`config.mk`:
```
export PLATFORM = asap7
export DESIGN_NAME = fetch_buffer
export DESIGN_NICKNAME = d
export VERILOG_FILES = /design/src/rtl/fetch_pkg.sv /design/src/rtl/fetch_buffer_mem.sv /design/src/rtl/fetch_buffer.sv
export SDC_FILE = /design/constraint.sdc
export NUM_CORES = 1
export LEC_CHECK = 0
export BUFFER_PORTS_ARGS = -buffer_cell BUFx3_ASAP7_75t_R
export CAP_MARGIN = 20
export CELL_PAD_IN_SITES_DETAIL_PLACEMENT = 0
export CELL_PAD_IN_SITES_GLOBAL_PLACEMENT = 1
export CORE_UTILIZATION = 50
export CORNER = BC
export DETAILED_ROUTE_END_ITERATION = 12
export GPL_TIMING_DRIVEN = 0
export PLACE_DENSITY_LB_ADDON = 0.3
export SLEW_MARGIN = 20
export SYNTH_ARGS = -nofsm -noshare
export SYNTH_HDL_FRONTEND = slang
export SYNTH_HIERARCHICAL = 1
export SYNTH_MINIMUM_KEEP_SIZE = 0
export SYNTH_SLANG_ARGS = --single-unit
```
`constraint.sdc`:
```
# times in ps, capacitances in fF
create_clock -name clk -period 970 [get_ports clk]
set_input_delay 194 -clock clk [delete_from_list [all_inputs] [get_ports clk]]
set_output_delay 194 -clock clk [all_outputs]
set_load 1 [all_outputs]
```
`src/rtl/fetch_pkg.sv`:
```
// Shared types and constants for the fetch/decode decoupling buffer.
package fetch_pkg;

    localparam int XLEN = 32;
    localparam logic [31:0] INSTR_NOP = 32'h00000013;

    typedef struct packed {
        logic [XLEN-1:0] pc;
        logic [XLEN-1:0] instr;
    } fetch_entry_t;

    // Sequential PC of an entry; carry out of bit 31 is discarded.
    function automatic logic [XLEN-1:0] pc_plus4(input logic [XLEN-1:0] pc);
        return pc + 32'd4;
    endfunction

endpackage

```
`src/rtl/fetch_buffer_mem.sv`:
```
// Entry storage for fetch_buffer: synchronous write port, asynchronous read port.
module fetch_buffer_mem
    import fetch_pkg::*;
#(
    parameter int DEPTH = 4,
    parameter int AW    = $clog2(DEPTH)
) (
    input  logic                 clk,
    input  logic                 we_i,
    input  logic [AW-1:0]        waddr_i,
    input  fetch_entry_t         wdata_i,
    input  logic [AW-1:0]        raddr_i,
    output fetch_entry_t         rdata_o
);

    fetch_entry_t mem_q [DEPTH];

    // Storage write; contents are not reset because d_valid gates their use.
    always_ff @(posedge clk) begin
        if (we_i) begin
            mem_q[waddr_i] <= wdata_i;
        end
    end

    assign rdata_o = mem_q[raddr_i];

endmodule

```
`src/rtl/fetch_buffer.sv`:
```
// Fetch-to-decode FIFO with PC back-pressure and flush shadow.
// Optional same-cycle bypass when empty: define FETCH_BUFFER_BYPASS_EN.
module fetch_buffer
    import fetch_pkg::*;
#(
    parameter int DEPTH        = 4,
    parameter int SKID         = 2,
    parameter int FLUSH_SHADOW = 1
) (
    input  logic        clk,
    input  logic        reset,
    input  logic        f_valid,
    input  logic [31:0] f_pc,
    input  logic [31:0] f_instr,
    input  logic        flush,
    output logic        stall,
    output logic        d_valid,
    input  logic        d_ready,
    output logic [31:0] d_pc,
    output logic [31:0] d_pc_plus4,
    output logic [31:0] d_instr,
    output logic        overflow
);

    localparam int PTR_W = $clog2(DEPTH);
    localparam int CNT_W = $clog2(DEPTH + 1);
    localparam int SH_W  = (FLUSH_SHADOW > 0) ? $clog2(FLUSH_SHADOW + 1) : 1;

    localparam logic [CNT_W-1:0] FULL_LVL  = CNT_W'(DEPTH);
    localparam logic [CNT_W-1:0] STALL_LVL = CNT_W'(DEPTH - SKID);
    localparam logic [SH_W-1:0]  SH_LOAD   = SH_W'(FLUSH_SHADOW);

    logic [PTR_W-1:0] wr_ptr_q, wr_ptr_d;
    logic [PTR_W-1:0] rd_ptr_q, rd_ptr_d;
    logic [CNT_W-1:0] count_q, count_d;
    logic [SH_W-1:0]  shadow_q, shadow_d;
    logic             overflow_q, overflow_d;

    logic         push_req_s;
    logic         empty_s;
    logic         full_s;
    logic         bypass_s;
    logic         pop_s;
    logic         rd_en_s;
    logic         wr_en_s;
    fetch_entry_t wr_entry_s;
    fetch_entry_t rd_entry_s;

    assign push_req_s = f_valid & ~flush & (shadow_q == {SH_W{1'b0}});
    assign empty_s    = (count_q == {CNT_W{1'b0}});
    assign full_s     = (count_q == FULL_LVL);

`ifdef FETCH_BUFFER_BYPASS_EN
    assign bypass_s   = empty_s & push_req_s;
    assign d_valid    = ~empty_s | bypass_s;
    assign d_pc       = bypass_s ? f_pc    : rd_entry_s.pc;
    assign d_instr    = bypass_s ? f_instr : rd_entry_s.instr;
`else
    assign bypass_s   = 1'b0;
    assign d_valid    = ~empty_s;
    assign d_pc       = rd_entry_s.pc;
    assign d_instr    = rd_entry_s.instr;
`endif

    assign d_pc_plus4 = pc_plus4(d_pc);
    assign stall      = (count_q >= STALL_LVL);
    assign overflow   = overflow_q;

    // A bypassed entry taken by decode never touches storage.
    assign pop_s      = d_valid & d_ready & ~flush;
    assign rd_en_s    = pop_s & ~empty_s;
    assign wr_en_s    = push_req_s & (~full_s | pop_s) & ~(bypass_s & d_ready);

    assign wr_entry_s = '{pc: f_pc, instr: f_instr};

    fetch_buffer_mem #(
        .DEPTH (DEPTH)
    ) u_mem (
        .clk     (clk),
        .we_i    (wr_en_s & reset),
        .waddr_i (wr_ptr_q),
        .wdata_i (wr_entry_s),
        .raddr_i (rd_ptr_q),
        .rdata_o (rd_entry_s)
    );

    // Next-state for pointers, occupancy, flush shadow and sticky overflow.
    always_comb begin
        wr_ptr_d   = wr_ptr_q;
        rd_ptr_d   = rd_ptr_q;
        count_d    = count_q;
        shadow_d   = shadow_q;
        overflow_d = overflow_q | (push_req_s & full_s & ~pop_s);
        if (flush) begin
            wr_ptr_d = {PTR_W{1'b0}};
            rd_ptr_d = {PTR_W{1'b0}};
            count_d  = {CNT_W{1'b0}};
            shadow_d = SH_LOAD;
        end else begin
            if (shadow_q != {SH_W{1'b0}}) begin
                shadow_d = shadow_q - SH_W'(1);
            end else begin
                shadow_d = shadow_q;
            end
            if (wr_en_s) begin
                wr_ptr_d = wr_ptr_q + PTR_W'(1);
            end else begin
                wr_ptr_d = wr_ptr_q;
            end
            if (rd_en_s) begin
                rd_ptr_d = rd_ptr_q + PTR_W'(1);
            end else begin
                rd_ptr_d = rd_ptr_q;
            end
            case ({wr_en_s, rd_en_s})
                2'b10:   count_d = count_q + CNT_W'(1);
                2'b01:   count_d = count_q - CNT_W'(1);
                default: count_d = count_q;
            endcase
        end
    end

    // State registers; reset takes priority over flush and handshakes.
    always_ff @(posedge clk) begin
        if (!reset) begin
            wr_ptr_q   <= {PTR_W{1'b0}};
            rd_ptr_q   <= {PTR_W{1'b0}};
            count_q    <= {CNT_W{1'b0}};
            shadow_q   <= {SH_W{1'b0}};
            overflow_q <= 1'b0;
        end else begin
            wr_ptr_q   <= wr_ptr_d;
            rd_ptr_q   <= rd_ptr_d;
            count_q    <= count_d;
            shadow_q   <= shadow_d;
            overflow_q <= overflow_d;
        end
    end

endmodule

```
# Word-level counts from Yosys, hierarchy flattened
# Memories as Yosys holds them, arrays and structs flattened. A register that Yosys moved wholly into a read port is not among the register bits.
# Cells that the tools add are included.
word_totals:
  ff_bits: 9
  memories: 1
  rom_bits: 0
  latch_bits: 0
  ramBits: 256
  output_inout_bits: 99
mem_list:
  columns: ["name", "depth", "width", "read_ports", "rd_ports_with_merged_regs", "wr", "line_no", "text"]
  rows:
  - ["u_mem.mem_q", 4, 64, 1, 1, 1, "fetch_buffer_mem.sv:16", "fetch_entry_t mem_q [DEPTH];"]
op_classes:
  n_mux: 7
  n_eq_ne: 3
  n_div: 0
  magnitude_cmp: 1
  mul: 0
  shift: 0
  bitwise: 17
  reduce_logical: 3
  n_addsub: 6
ops:
  columns: ["operator", "n"]
  rows:
  - ["32-bit by 3-bit adder with 32-bit output (second input constant)", 1]
  - ["1-bit AND", 9]
  - ["1-bit NOT", 6]
  - ["3-bit case mux with 2 select lines", 1]
  - ["2-bit by 1-bit adder with 2-bit output (second input constant)", 2]
  - ["1-bit two-way mux", 4]
  - ["2-bit two-way mux", 2]
  - ["3-bit by 1-bit adder with 3-bit output (second input constant)", 1]
  - ["3-bit equality test (second input constant)", 1]
  - ["3-bit by 2-bit greater-or-equal comparator with 1-bit output (second input constant)", 1]
  - ["3-bit logical NOT", 1]
  - ["3-bit by 1-bit subtractor with 3-bit output (second input constant)", 1]
  - ["2-bit by 1-bit equality test with 1-bit output (second input constant)", 1]
  - ["2-bit equality test (second input constant)", 1]
  - ["1-bit bitwise OR", 2]
  - ["2-bit nonzero test", 1]
  - ["2-bit OR reduction", 1]
  - ["1-bit subtractor (second input constant)", 1]

# Longest topological paths before layout
# Gate-level depths: netlist of the first run.
logic_depth:
  word_depth: 9
  mapped_depth: 11
  ltp_nobuf: 8

# Modules after synthesis
# Netlist of the first run, hierarchy kept.
modules_own_cells:
  columns: ["module", "instances", "area_per_inst_um2", "cells_each"]
  rows:
  - ["fetch_buffer_mem", 1, 177.963, 1422]
  - ["fetch_buffer", 1, 17.656, 141]

# Worst setup path after synthesis of the first run
# Ideal clock, no wire load.
synth_timing:
  kind: "register to output"
  startpoint: "register, netlist name rd_ptr_q[1]"
  endpoint: "output port d_pc_plus4[17]"
  required_ps: 776.0
  path_slack_ps: 519.3
  stages_incl_launch_ff: 12
  arrival_ps: 256.7
  n_path_buf: 3
  path_cell_list: "DFFHQNx1 -> INVx1 -> BUFx6f -> BUFx12f -> BUFx3 -> NAND2x1 -> OA21x2 -> AO21x2 -> AND4x1 -> AND5x2 -> AND3x1 -> XOR2x2"
synth_lines:
  columns: ["item", "line_no", "text"]
  rows:
  - ["end: declaration", "fetch_buffer.sv:20", "output logic [31:0] d_pc_plus4,"]

==> run_results.csv, run 1 <==
group,metric,value,unit
floorplanning,die_y,21.78,um
synth,yosysTopAreaCellShare,0.3950,
finish,fin_cells,1930,
clocking,cts_tree,"built",
detailed_routing,viasPerCell,7.523,
flow_run,cap_violations,0,
finish,num_antenna_cells,0,
clocking,htreeDepth,1,
sta,final-setup-viol-count,0,
setup_path,worstPathArrival,412,ps
clocking,clk_pin_slew,13,ps
setup_path,r2r_setup_slack,708,ps
synth,ys_ff_latch,265,
setup_path,reg2reg_from,"count_q[0]",
synth,synthAdderAreaFrac,0,
setup_path,critPathMaxFanout,10,
floorplanning,start_util,0.5105,
finish,syn_to_final_growth,13.70,%
setup_path,end_kind,"primary output",
setup_path,r2r_end,"u_mem/mem_q[1][24]",
synth,synth_area_leader_cell,"DFFHQNx1",
finish,fin_area,222.4,um2
sta,period_needed,606.0,ps
placed_design,hpwl,3.255,mm
sta,final_max_slew_viol_count,0,
clocking,clockBufferDepth,3,
synth,yosysSeqAreaShare,0.3950,
synth,syn-num-nets,1632,
power_and_ir_drop,peakVddDrop,1351,uV
global_route,grt_start_max_net_pins,15,
placed_design,placed_area,214.4,um2
floorplanning,row_count,72,
clocking,numCtsBuffers,31,
clocking,post_cts_resize_count,0,
clocking,cts.sinks,265,
floorplanning,core-area,383.2,um2
setup_path,critPathLaunchType,"register",
setup_path,ff2ff_path_depth,9,
global_route,grt_pass1_vias,13290,
detailed_routing,wl,4.644,mm
finish,nNetsFinal,1832,
global_route,grt_first_pass_wirelength,7.056,mm
clocking,clock-root-buffer,"BUFx4",
global_route,gr-total-overflow,0,
detailed_routing,first_pass_iters,4,
synth,synth_area,195.6,um2
floorplanning,die_area,474.3,um2
synth,synth_compound_area_frac,0.2380,
sta,worstMarginPinSlew,87.06,ps
clocking,cts_hold_buf,0,
detailed_routing,avgRoutedWirePerCell,2.406,um
placed_design,io_buffer_count,167,
min_path,hold_path.class,"reg2reg",
detailed_routing,dr_wl_m4,449,um
setup_path,crit_required,776,ps
synth,syn_inst,1563,
finish,utilization,0.5805,
min_path,min-delay-start,"overflow",
synth,ys.warnings.count,33,
clocking,cts_setup_buffers,0,
floorplanning,die_w,21.78,um
clocking,insertion_delay,77,ps
detailed_routing,drc_errors,0,
power_and_ir_drop,p_leak,157.3,nW
sta,tns,0,ps
detailed_routing,antenna_left,0,
detailed_routing,first_iter_violations,296,
setup_path,critPathKind,"reg2out",
placed_design,gp_routability_congestion,0.5555,
min_path,hold_depth,1,
sta,hold_viol,0,
finish,final_common_cell,"DFFHQNx1",
synth,synth-simple-area-share,0.2237,
detailed_routing,wl_m2,1.908,mm
synth,synth.distinct_cells,32,
placed_design,dp_cells,1874,
sta,fin_crit_sh,0.6247,
finish,n_fill_cell,2120,
detailed_routing,dr_wl_m3,2.162,mm
synth,synth_comb_area_leader,"compound AO/OA/AOI/OAI gates",
detailed_routing,vias,14520,
synth,synth.avg_cell_area,0.1252,um2
min_path,holdPathEnd,"overflow",
finish,drive_gt1_frac,0.4222,
outcome,status,"completed",
sta,relSlewSlack,0.7279,
finish,final_cell_mix,"265 x DFFHQNx1, 206 x INVx1, 196 x OA21x2",
sta,skew,5.784,ps
power_and_ir_drop,power_density,5099,nW/um2
global_route,grtUsageTotal,0.1143,
sta,rsz0062_at_grt,"false",
synth,synthTopCellsByArea,"DFFHQNx1 40%, OA21x2 10%, NAND2x1 6.2%",
floorplanning,io_pins,168,
synth,synthXorXnorAreaFrac,0.02497,
sta,fmax,1650,MHz
how the worst max path moves through the flow:
stage | from | endpoint | slack [ps] | cells after the start
6_report | rd_ptr_q[0] | d_pc_plus4[31] | 364 | 10
5_1_grt | rd_ptr_q[0] | d_pc_plus4[31] | 342 | 10
4_1_cts | rd_ptr_q[0] | d_pc_plus4[31] | 358 | 10
3_5_place_dp | rd_ptr_q[0] | d_pc_plus4[31] | 440 | 10
3_3_place_gp | rd_ptr_q[0] | d_pc_plus4[31] | 442 | 10
2_1_floorplan | rd_ptr_q[1] | d_pc_plus4[17] | 519 | 11
critical path, stage by stage, from the launching register on:
cell and delay [ps]:
DFFHQNx1 40, INVx1 14, BUFx2 28, INVx1 50, BUFx2 36, AO21x2 25
AND3x1 25, AND4x2 36, AND4x1 30, XOR2x2 27, BUFx3 12
cell type report:
class	instances	area (um2)	share of cell area
Multi-Input combinational cell	952	95.21	0.4281
Sequential cell	265	77.27	0.3474
Buffer	139	14.07	0.06326
Inverter	207	9.069	0.04077
Timing Repair Buffer	167	14.61	0.06568
Clock buffer	55	7.888	0.03546
Clock inverter	1	0.1021	0.0004589
Tap cell	144	4.199	0.01888
Yosys cell counts:
library cell / n
AND4x1: 83
NAND3x2: 1
XOR2x2: 18
DFFHQNx1: 265
AND5x1: 7
AO21x2: 89
AND3x1: 15
NOR2x1: 67
BUFx3: 21
OR5x1: 2
AND4x2: 1
NAND2x1: 138
OR2x2: 1
NAND3x1: 2
AND3x4: 2
AOI21x1: 3
AND5x2: 2
XOR2x1: 5
INVx1: 206
XNOR2x2: 7
AND2x2: 9
BUFx4f: 10
BUFx6f: 10
OR4x1: 65
OA211x2: 65
OR3x1: 66
AOI211x1: 1
OA21x2: 196
AO21x1: 107
BUFx12f: 13
BUFx2: 85
INVx2: 1
state kept, by name, summed over array words and instances, names as in the netlist:
signal and cells:
rd_ptr_q 2, count_q 3, u_mem/mem_q 256, overflow 1
shadow_q 1, wr_ptr_q 2
report_power, final:
group	switching, mW	leakage (nW)	internal (mW)
clock network	0.151	6.67	0.202
registers	0.0143	39.5	0.489
logic	0.114	111	0.164
total	0.279	157	0.855
through the flow:
step / total power [mW] / setup WS, ps / hold WS (ps)
detailed placement: 0.7947 / 440.4 / 36.58
finish: 1.134 / 364.0 / 36.73
CTS: 1.138 / 357.7 / 36.96
global placement: 0.7936 / 442.1 / 36.25
floorplan: 0.7041 / 519.3 / 35.15
global route: 1.164 / 342.1 / 39.20
cells by family (layout without fill, tap and decap cells):
family | Yosys count | in the layout
AOI/OAI and AO/OA | 461 | 461
xor gates and xnor gates | 30 | 30
buffers and inverters | 346 | 569
DFF | 265 | 265
and+or+nand+nor | 461 | 461
per-layer routing:
layer | up-vias | GRT usage | share of wire
M3 | 892 | 0.2223 | 0.47
M2 | 7799 | 0.2827 | 0.41
M6 | 0 | 0 | 0
M4 | 128 | 0.02859 | 0.097
M7 | - | 0 | 0
M5 | 0 | 0.02388 | 0.027
M1 | 5700 | - | -
Power figures use the tool's default switching activity.
==> run 2, diff against run 1 <==
CORE_UTILIZATION = 47   (was 50)
clock period = 590 ps   (was 970 ps; I/O delays follow)
==> run 2 against run 1 <==
Utilization fell by 4.1 points. Die area increased by 5.8%. Via count up 0.14%. Largest cell class unchanged. Clock skew is 2.7 ps lower. Total power rose by 63%. Cell area hardly changed.
==> run_results.csv, run 2 (synthesis gave the netlist of run 1 again) <==
group,metric,value,unit
outcome,status,"completed",
sta,setup_ws,72.00,ps
finish,nNetsFinal,1835,
power_and_ir_drop,power.total,1.854,mW
power_and_ir_drop,p_sw_frac,0.2462,
placed_design,io_buffer_count,167,
clocking,post_cts_resize_count,0,
detailed_routing,first_iter_violations,353,
sta,rsz0062_at_grt,"false",
setup_path,startpoint,"rd_ptr_q[0]",
clocking,cts.sinks,265,
setup_path,critPathKind,"reg2out",
placed_design,hpwl,3.287,mm
setup_path,critPathTopFamily,"buffers and inverters",
sta,fmax,1931,MHz
clocking,cts_hold_buf,0,
power_and_ir_drop,peakVddDrop,2374,uV
sta,final_max_slew_viol_count,0,
detailed_routing,avgRoutedWirePerCell,2.438,um
sta,tns,0,ps
setup_path,worst-path-buf-inv,5,
detailed_routing,wl,4.720,mm
setup_path,critPathMaxFanout,10,
global_route,gr-total-overflow,0,
sta,relSlewSlack,0.7486,
floorplanning,die_w,22.40,um
detailed_routing,vias,14540,
placed_design,dp_cells,1880,
sta,worstMarginPinSlew,80.45,ps
finish,num_antenna_cells,0,
sta,hold_slack,36.50,ps
setup_path,end_kind,"primary output",
flow_run,cap_violations,0,
power_and_ir_drop,p_clk_frac,0.307,
clocking,numCtsBuffers,34,
detailed_routing,dr_wl_m3,2.261,mm
finish,largest_reg_flops,256,
clocking,clockBufferDepth,3,
placed_design,gp_routability_congestion,0.5562,
clocking,htreeDepth,2,
detailed_routing,drc_errors,0,
finish,final_cell_mix,"265 x DFFHQNx1, 206 x INVx1, 196 x OA21x2",
finish,n_fill_cell,2214,
sta,fin_crit_sh,0.8780,
clocking,cts_setup_buffers,0,
power_and_ir_drop,p_int,1.397,mW
floorplanning,io_pins,168,
clocking,cts_tree,"built",
floorplanning,die_y,22.40,um
setup_path,crit_required,472,ps
setup_path,cp_slowest_cell,"INVx1",
finish,drive_gt1_frac,0.4222,
global_route,grt_first_pass_wirelength,7.145,mm
detailed_routing,dr_wl_m4,422,um
setup_path,critPathLaunchType,"register",
power_and_ir_drop,p_leak,157.1,nW
finish,fin_cells,1936,
power_and_ir_drop,pwr-share-comb,0.246,
setup_path,worstPathArrival,400,ps
sta,period_needed,518.0,ps
power_and_ir_drop,power_density,8333,nW/um2
power_and_ir_drop,p_seq_frac,0.447,
setup_path,cp_slowest_stage_delay,42,ps
clocking,clock-root-buffer,"BUFx4",
detailed_routing,viasPerCell,7.510,
min_path,min-delay-start,"overflow",
setup_path,reg2reg_from,"count_q[2]",
global_route,grt_pass1_vias,13320,
sta,hold_viol,0,
floorplanning,die_area,501.8,um2
floorplanning,row_count,75,
finish,largest_registers,"u_mem/mem_q: 256 flops, count_q: 3 flops",
sta,skew,3.083,ps
global_route,grt_start_max_net_pins,12,
clocking,clk_pin_slew,11,ps
sta,final-setup-viol-count,0,
finish,largest-register,"u_mem/mem_q",
floorplanning,core-area,412.3,um2
placed_design,place_ws,145.1,ps
detailed_routing,first_pass_iters,4,
power_and_ir_drop,p_sw,0.4564,mW
floorplanning,start_util,0.4745,
detailed_routing,antenna_left,0,
min_path,hold_path.class,"reg2reg",
detailed_routing,wl_m2,1.909,mm
setup_path,cp_cell_sequence,"INVx1 > BUFx2 > INVx1 > BUFx2 > AO21x2 > AND5x2 > AND2x2 > AND4x1 > XOR2x2 > BUFx3",
global_route,grtUsageTotal,0.1105,
finish,syn_to_final_growth,13.73,%
clocking,insertion_delay,69,ps
finish,final_common_cell,"DFFHQNx1",
==> run 2: stage by stage <==
step	util	cell area [um2]
after global placement	0.5206	214.6
final	0.5397	222.5
after detailed placement	0.5206	214.6
after floorplan	-	195.6
after CTS	0.5397	222.5
after global routing	0.5397	222.5
==> run 2: final timing paths <==
kind,endpoint,slack (ps),cells after the start
max,d_pc_plus4[31],72,10
min,overflow,36,1
max reg2reg,u_mem/mem_q[1][19],330,9
min reg2reg,overflow,36,1
==> run 2: cell type report <==
type / count / area (um2) / share of cell area
buffer: 139 / 14.07 / 0.06324
clock buffer: 56 / 7.873 / 0.03539
inverter: 207 / 9.069 / 0.04076
multi-input combinational: 952 / 95.21 / 0.4279
sequential: 265 / 77.27 / 0.3473
tap: 150 / 4.374 / 0.01966
timing repair buffer: 167 / 14.61 / 0.06567
==> run 2: per-layer routing <==
metal / track usage / vias up / share of wire
M3: 0.2208 / 876 / 0.48
M6: 0 / 0 / 0
M5: 0.02377 / 0 / 0.027
M7: 0.0002230 / - / 0
M1: - / 5703 / -
M4: 0.02650 / 126 / 0.089
M2: 0.2667 / 7834 / 0.40
==> run 2: power by group through the flow <==
stage / Combinational, mW / Clock [mW] / Sequential, mW
after floorplan: 0.310 / 0 / 0.848
after global placement: 0.456 / 0 / 0.849
after detailed placement: 0.457 / 0 / 0.849
after CTS: 0.459 / 0.572 / 0.829
after global routing: 0.477 / 0.595 / 0.832
final: 0.457 / 0.568 / 0.829
==> run 3, diff against run 2 <==
PLACE_DENSITY_LB_ADDON = 0.1   (was 0.3)
==> run 3 against run 2 <==
Hold slack better by 0.78 ps. Combinational power barely moved. Register-to-register slack lost 2 ps. Sequential cell count unchanged. Global-route usage up 0.079 points. Critical endpoint unchanged. First-iteration DRC count is 21% lower.
==> run_results.csv, run 3 (synthesis gave the netlist of run 1 again) <==
group,metric,value,unit
detailed_routing,top_layer_used,"M5",
finish,final_cell_mix,"265 x DFFHQNx1, 206 x INVx1, 196 x OA21x2",
sta,hold_viol,0,
detailed_routing,first_pass_iters,4,
placed_design,io_buffer_count,167,
power_and_ir_drop,pwr-share-comb,0.245,
setup_path,ff2ff_path_depth,9,
clocking,clk_pin_slew,12,ps
floorplanning,die_w,22.40,um
finish,drive_gt1_frac,0.4235,
finish,num_antenna_cells,0,
power_and_ir_drop,p_int,1.410,mW
detailed_routing,dr_wl_m3,2.261,mm
sta,tns,0,ps
global_route,grt_first_pass_wirelength,7.196,mm
setup_path,cp_slowest_stage_delay,49,ps
setup_path,critPathLaunchType,"register",
global_route,grt_start_max_net_pins,12,
detailed_routing,vias,14580,
setup_path,critPathMaxFanout,10,
sta,fmax,1892,MHz
setup_path,startpoint,"rd_ptr_q[0]",
floorplanning,die_area,501.8,um2
power_and_ir_drop,p_sw,0.4628,mW
power_and_ir_drop,p_leak,157.4,nW
clocking,cts.sinks,265,
setup_path,critPathKind,"reg2out",
power_and_ir_drop,power_density,8403,nW/um2
global_route,grtUsageTotal,0.1112,
sta,fin_crit_sh,0.8960,
finish,largest_registers,"u_mem/mem_q: 256 flops, count_q: 3 flops",
power_and_ir_drop,p_clk_frac,0.313,
floorplanning,row_count,75,
finish,nNetsFinal,1835,
detailed_routing,first_iter_violations,279,
clocking,post_cts_resize_count,0,
floorplanning,die_y,22.40,um
global_route,grt_pass1_vias,13370,
clocking,clockBufferDepth,3,
power_and_ir_drop,peakVddDrop,2386,uV
sta,rsz0062_at_grt,"false",
setup_path,cp_slowest_cell,"INVx1",
clocking,htreeDepth,2,
setup_path,cp_cell_sequence,"INVx1 > BUFx2 > INVx1 > BUFx2 > AO21x2 > AND5x2 > AND2x2 > AND4x1 > XOR2x2 > BUFx3",
setup_path,worstPathArrival,411,ps
setup_path,cp-endpoint,"d_pc_plus4[31]",
clocking,numCtsBuffers,34,
placed_design,hpwl,3.361,mm
clocking,cts_setup_buffers,0,
sta,worstMarginPinSlew,86.44,ps
setup_path,r2r_end,"u_mem/mem_q[1][26]",
clocking,clock-root-buffer,"BUFx4",
floorplanning,io_pins,168,
floorplanning,start_util,0.4745,
clocking,insertion_delay,70,ps
min_path,hold_path.class,"reg2reg",
detailed_routing,drc_errors,0,
setup_path,end_kind,"primary output",
power_and_ir_drop,p_sw_frac,0.2471,
flow_run,cap_violations,0,
power_and_ir_drop,power.total,1.873,mW
detailed_routing,viasPerCell,7.518,
power_and_ir_drop,p_seq_frac,0.442,
sta,relSlewSlack,0.7299,
sta,skew,4.026,ps
setup_path,reg2reg_from,"count_q[2]",
clocking,cts_hold_buf,0,
clocking,cts_tree,"built",
finish,largest_reg_flops,256,
setup_path,crit_required,472,ps
min_path,min-delay-start,"overflow",
floorplanning,core-area,412.3,um2
detailed_routing,wl,4.749,mm
finish,syn_to_final_growth,13.92,%
placed_design,gp_routability_congestion,0.5508,
detailed_routing,dr_wl_m4,393,um
finish,final_common_cell,"DFFHQNx1",
outcome,status,"completed",
detailed_routing,antenna_left,0,
global_route,gr-total-overflow,0,
finish,largest-register,"u_mem/mem_q",
detailed_routing,wl_m2,1.970,mm
finish,n_fill_cell,2225,
sta,period_needed,528.6,ps
sta,final_max_slew_viol_count,0,
setup_path,r2r_setup_slack,328,ps
detailed_routing,avgRoutedWirePerCell,2.448,um
sta,final-setup-viol-count,0,
[run 3: cell types whose count changed in the layout (fill, tap and decap cells not counted)]
cell | previous run | this run
BUFx4f | 15 | 17
BUFx2 | 98 | 100
[run 3: worst max-delay path, delay by kind of cell, from the launching register on]
kind	cells	cell delay, ps
AOI/OAI and AO/OA	1	24
buffers and inverters	5	142
DFF	1	39
xor gates and xnor gates	1	28
and+or+nand+nor	3	97
[run 3: area by class of cell]
cell class | count | area, um2 | share of cell area
Tap cell | 150 | 4.374 | 0.01963
Timing Repair Buffer | 167 | 14.61 | 0.06555
Buffer | 139 | 14.07 | 0.06313
Inverter | 207 | 9.069 | 0.04069
Clock buffer | 60 | 8.252 | 0.03703
Sequential cell | 265 | 77.27 | 0.3467
Multi-Input combinational cell | 952 | 95.21 | 0.4272
[run 3: metal layers]
| layer | up-vias | track usage |
|---|---|---|
| M1 | 5707 | - |
| M5 | 0 | 0.02273 |
| M3 | 841 | 0.2225 |
| M7 | - | 0 |
| M4 | 121 | 0.02535 |
| M2 | 7915 | 0.2711 |
| M6 | 0 | 0 |
[run 3: power by group through the flow]
| stage | Combinational, mW | Clock, mW | Sequential (mW) |
|---|---|---|---|
| 2_1_floorplan | 0.310 | 0 | 0.848 |
| 3_3_place_gp | 0.458 | 0 | 0.849 |
| 3_5_place_dp | 0.459 | 0 | 0.849 |
| 4_1_cts | 0.461 | 0.590 | 0.829 |
| 5_1_grt | 0.479 | 0.613 | 0.831 |
| 6_report | 0.459 | 0.586 | 0.828 |
[run 3: worst min path at each step]
| stage | slack, ps | cells after the start | to |
|---|---|---|---|
| 3_3_place_gp | 36 | 1 | overflow |
| 5_1_grt | 40 | 1 | overflow |
| 4_1_cts | 38 | 1 | overflow |
| 6_report | 37 | 1 | overflow |
| 2_1_floorplan | 35 | 1 | overflow |
| 3_5_place_dp | 38 | 1 | overflow |
[run 3: metrics by stage]
stage	instances	setup WS [ps]	cell area (um2)	hold slack (ps)	utilization
2_1_floorplan	1563	215.3	195.6	35.15	-
3_3_place_gp	1880	134.5	214.6	36.38	0.5206
3_5_place_dp	1880	135.9	214.6	37.64	0.5206
4_1_cts	1940	59.28	222.9	38.34	0.5406
5_1_grt	1940	46.96	222.9	40.05	0.5406
6_report	1940	61.38	222.9	37.28	0.5406
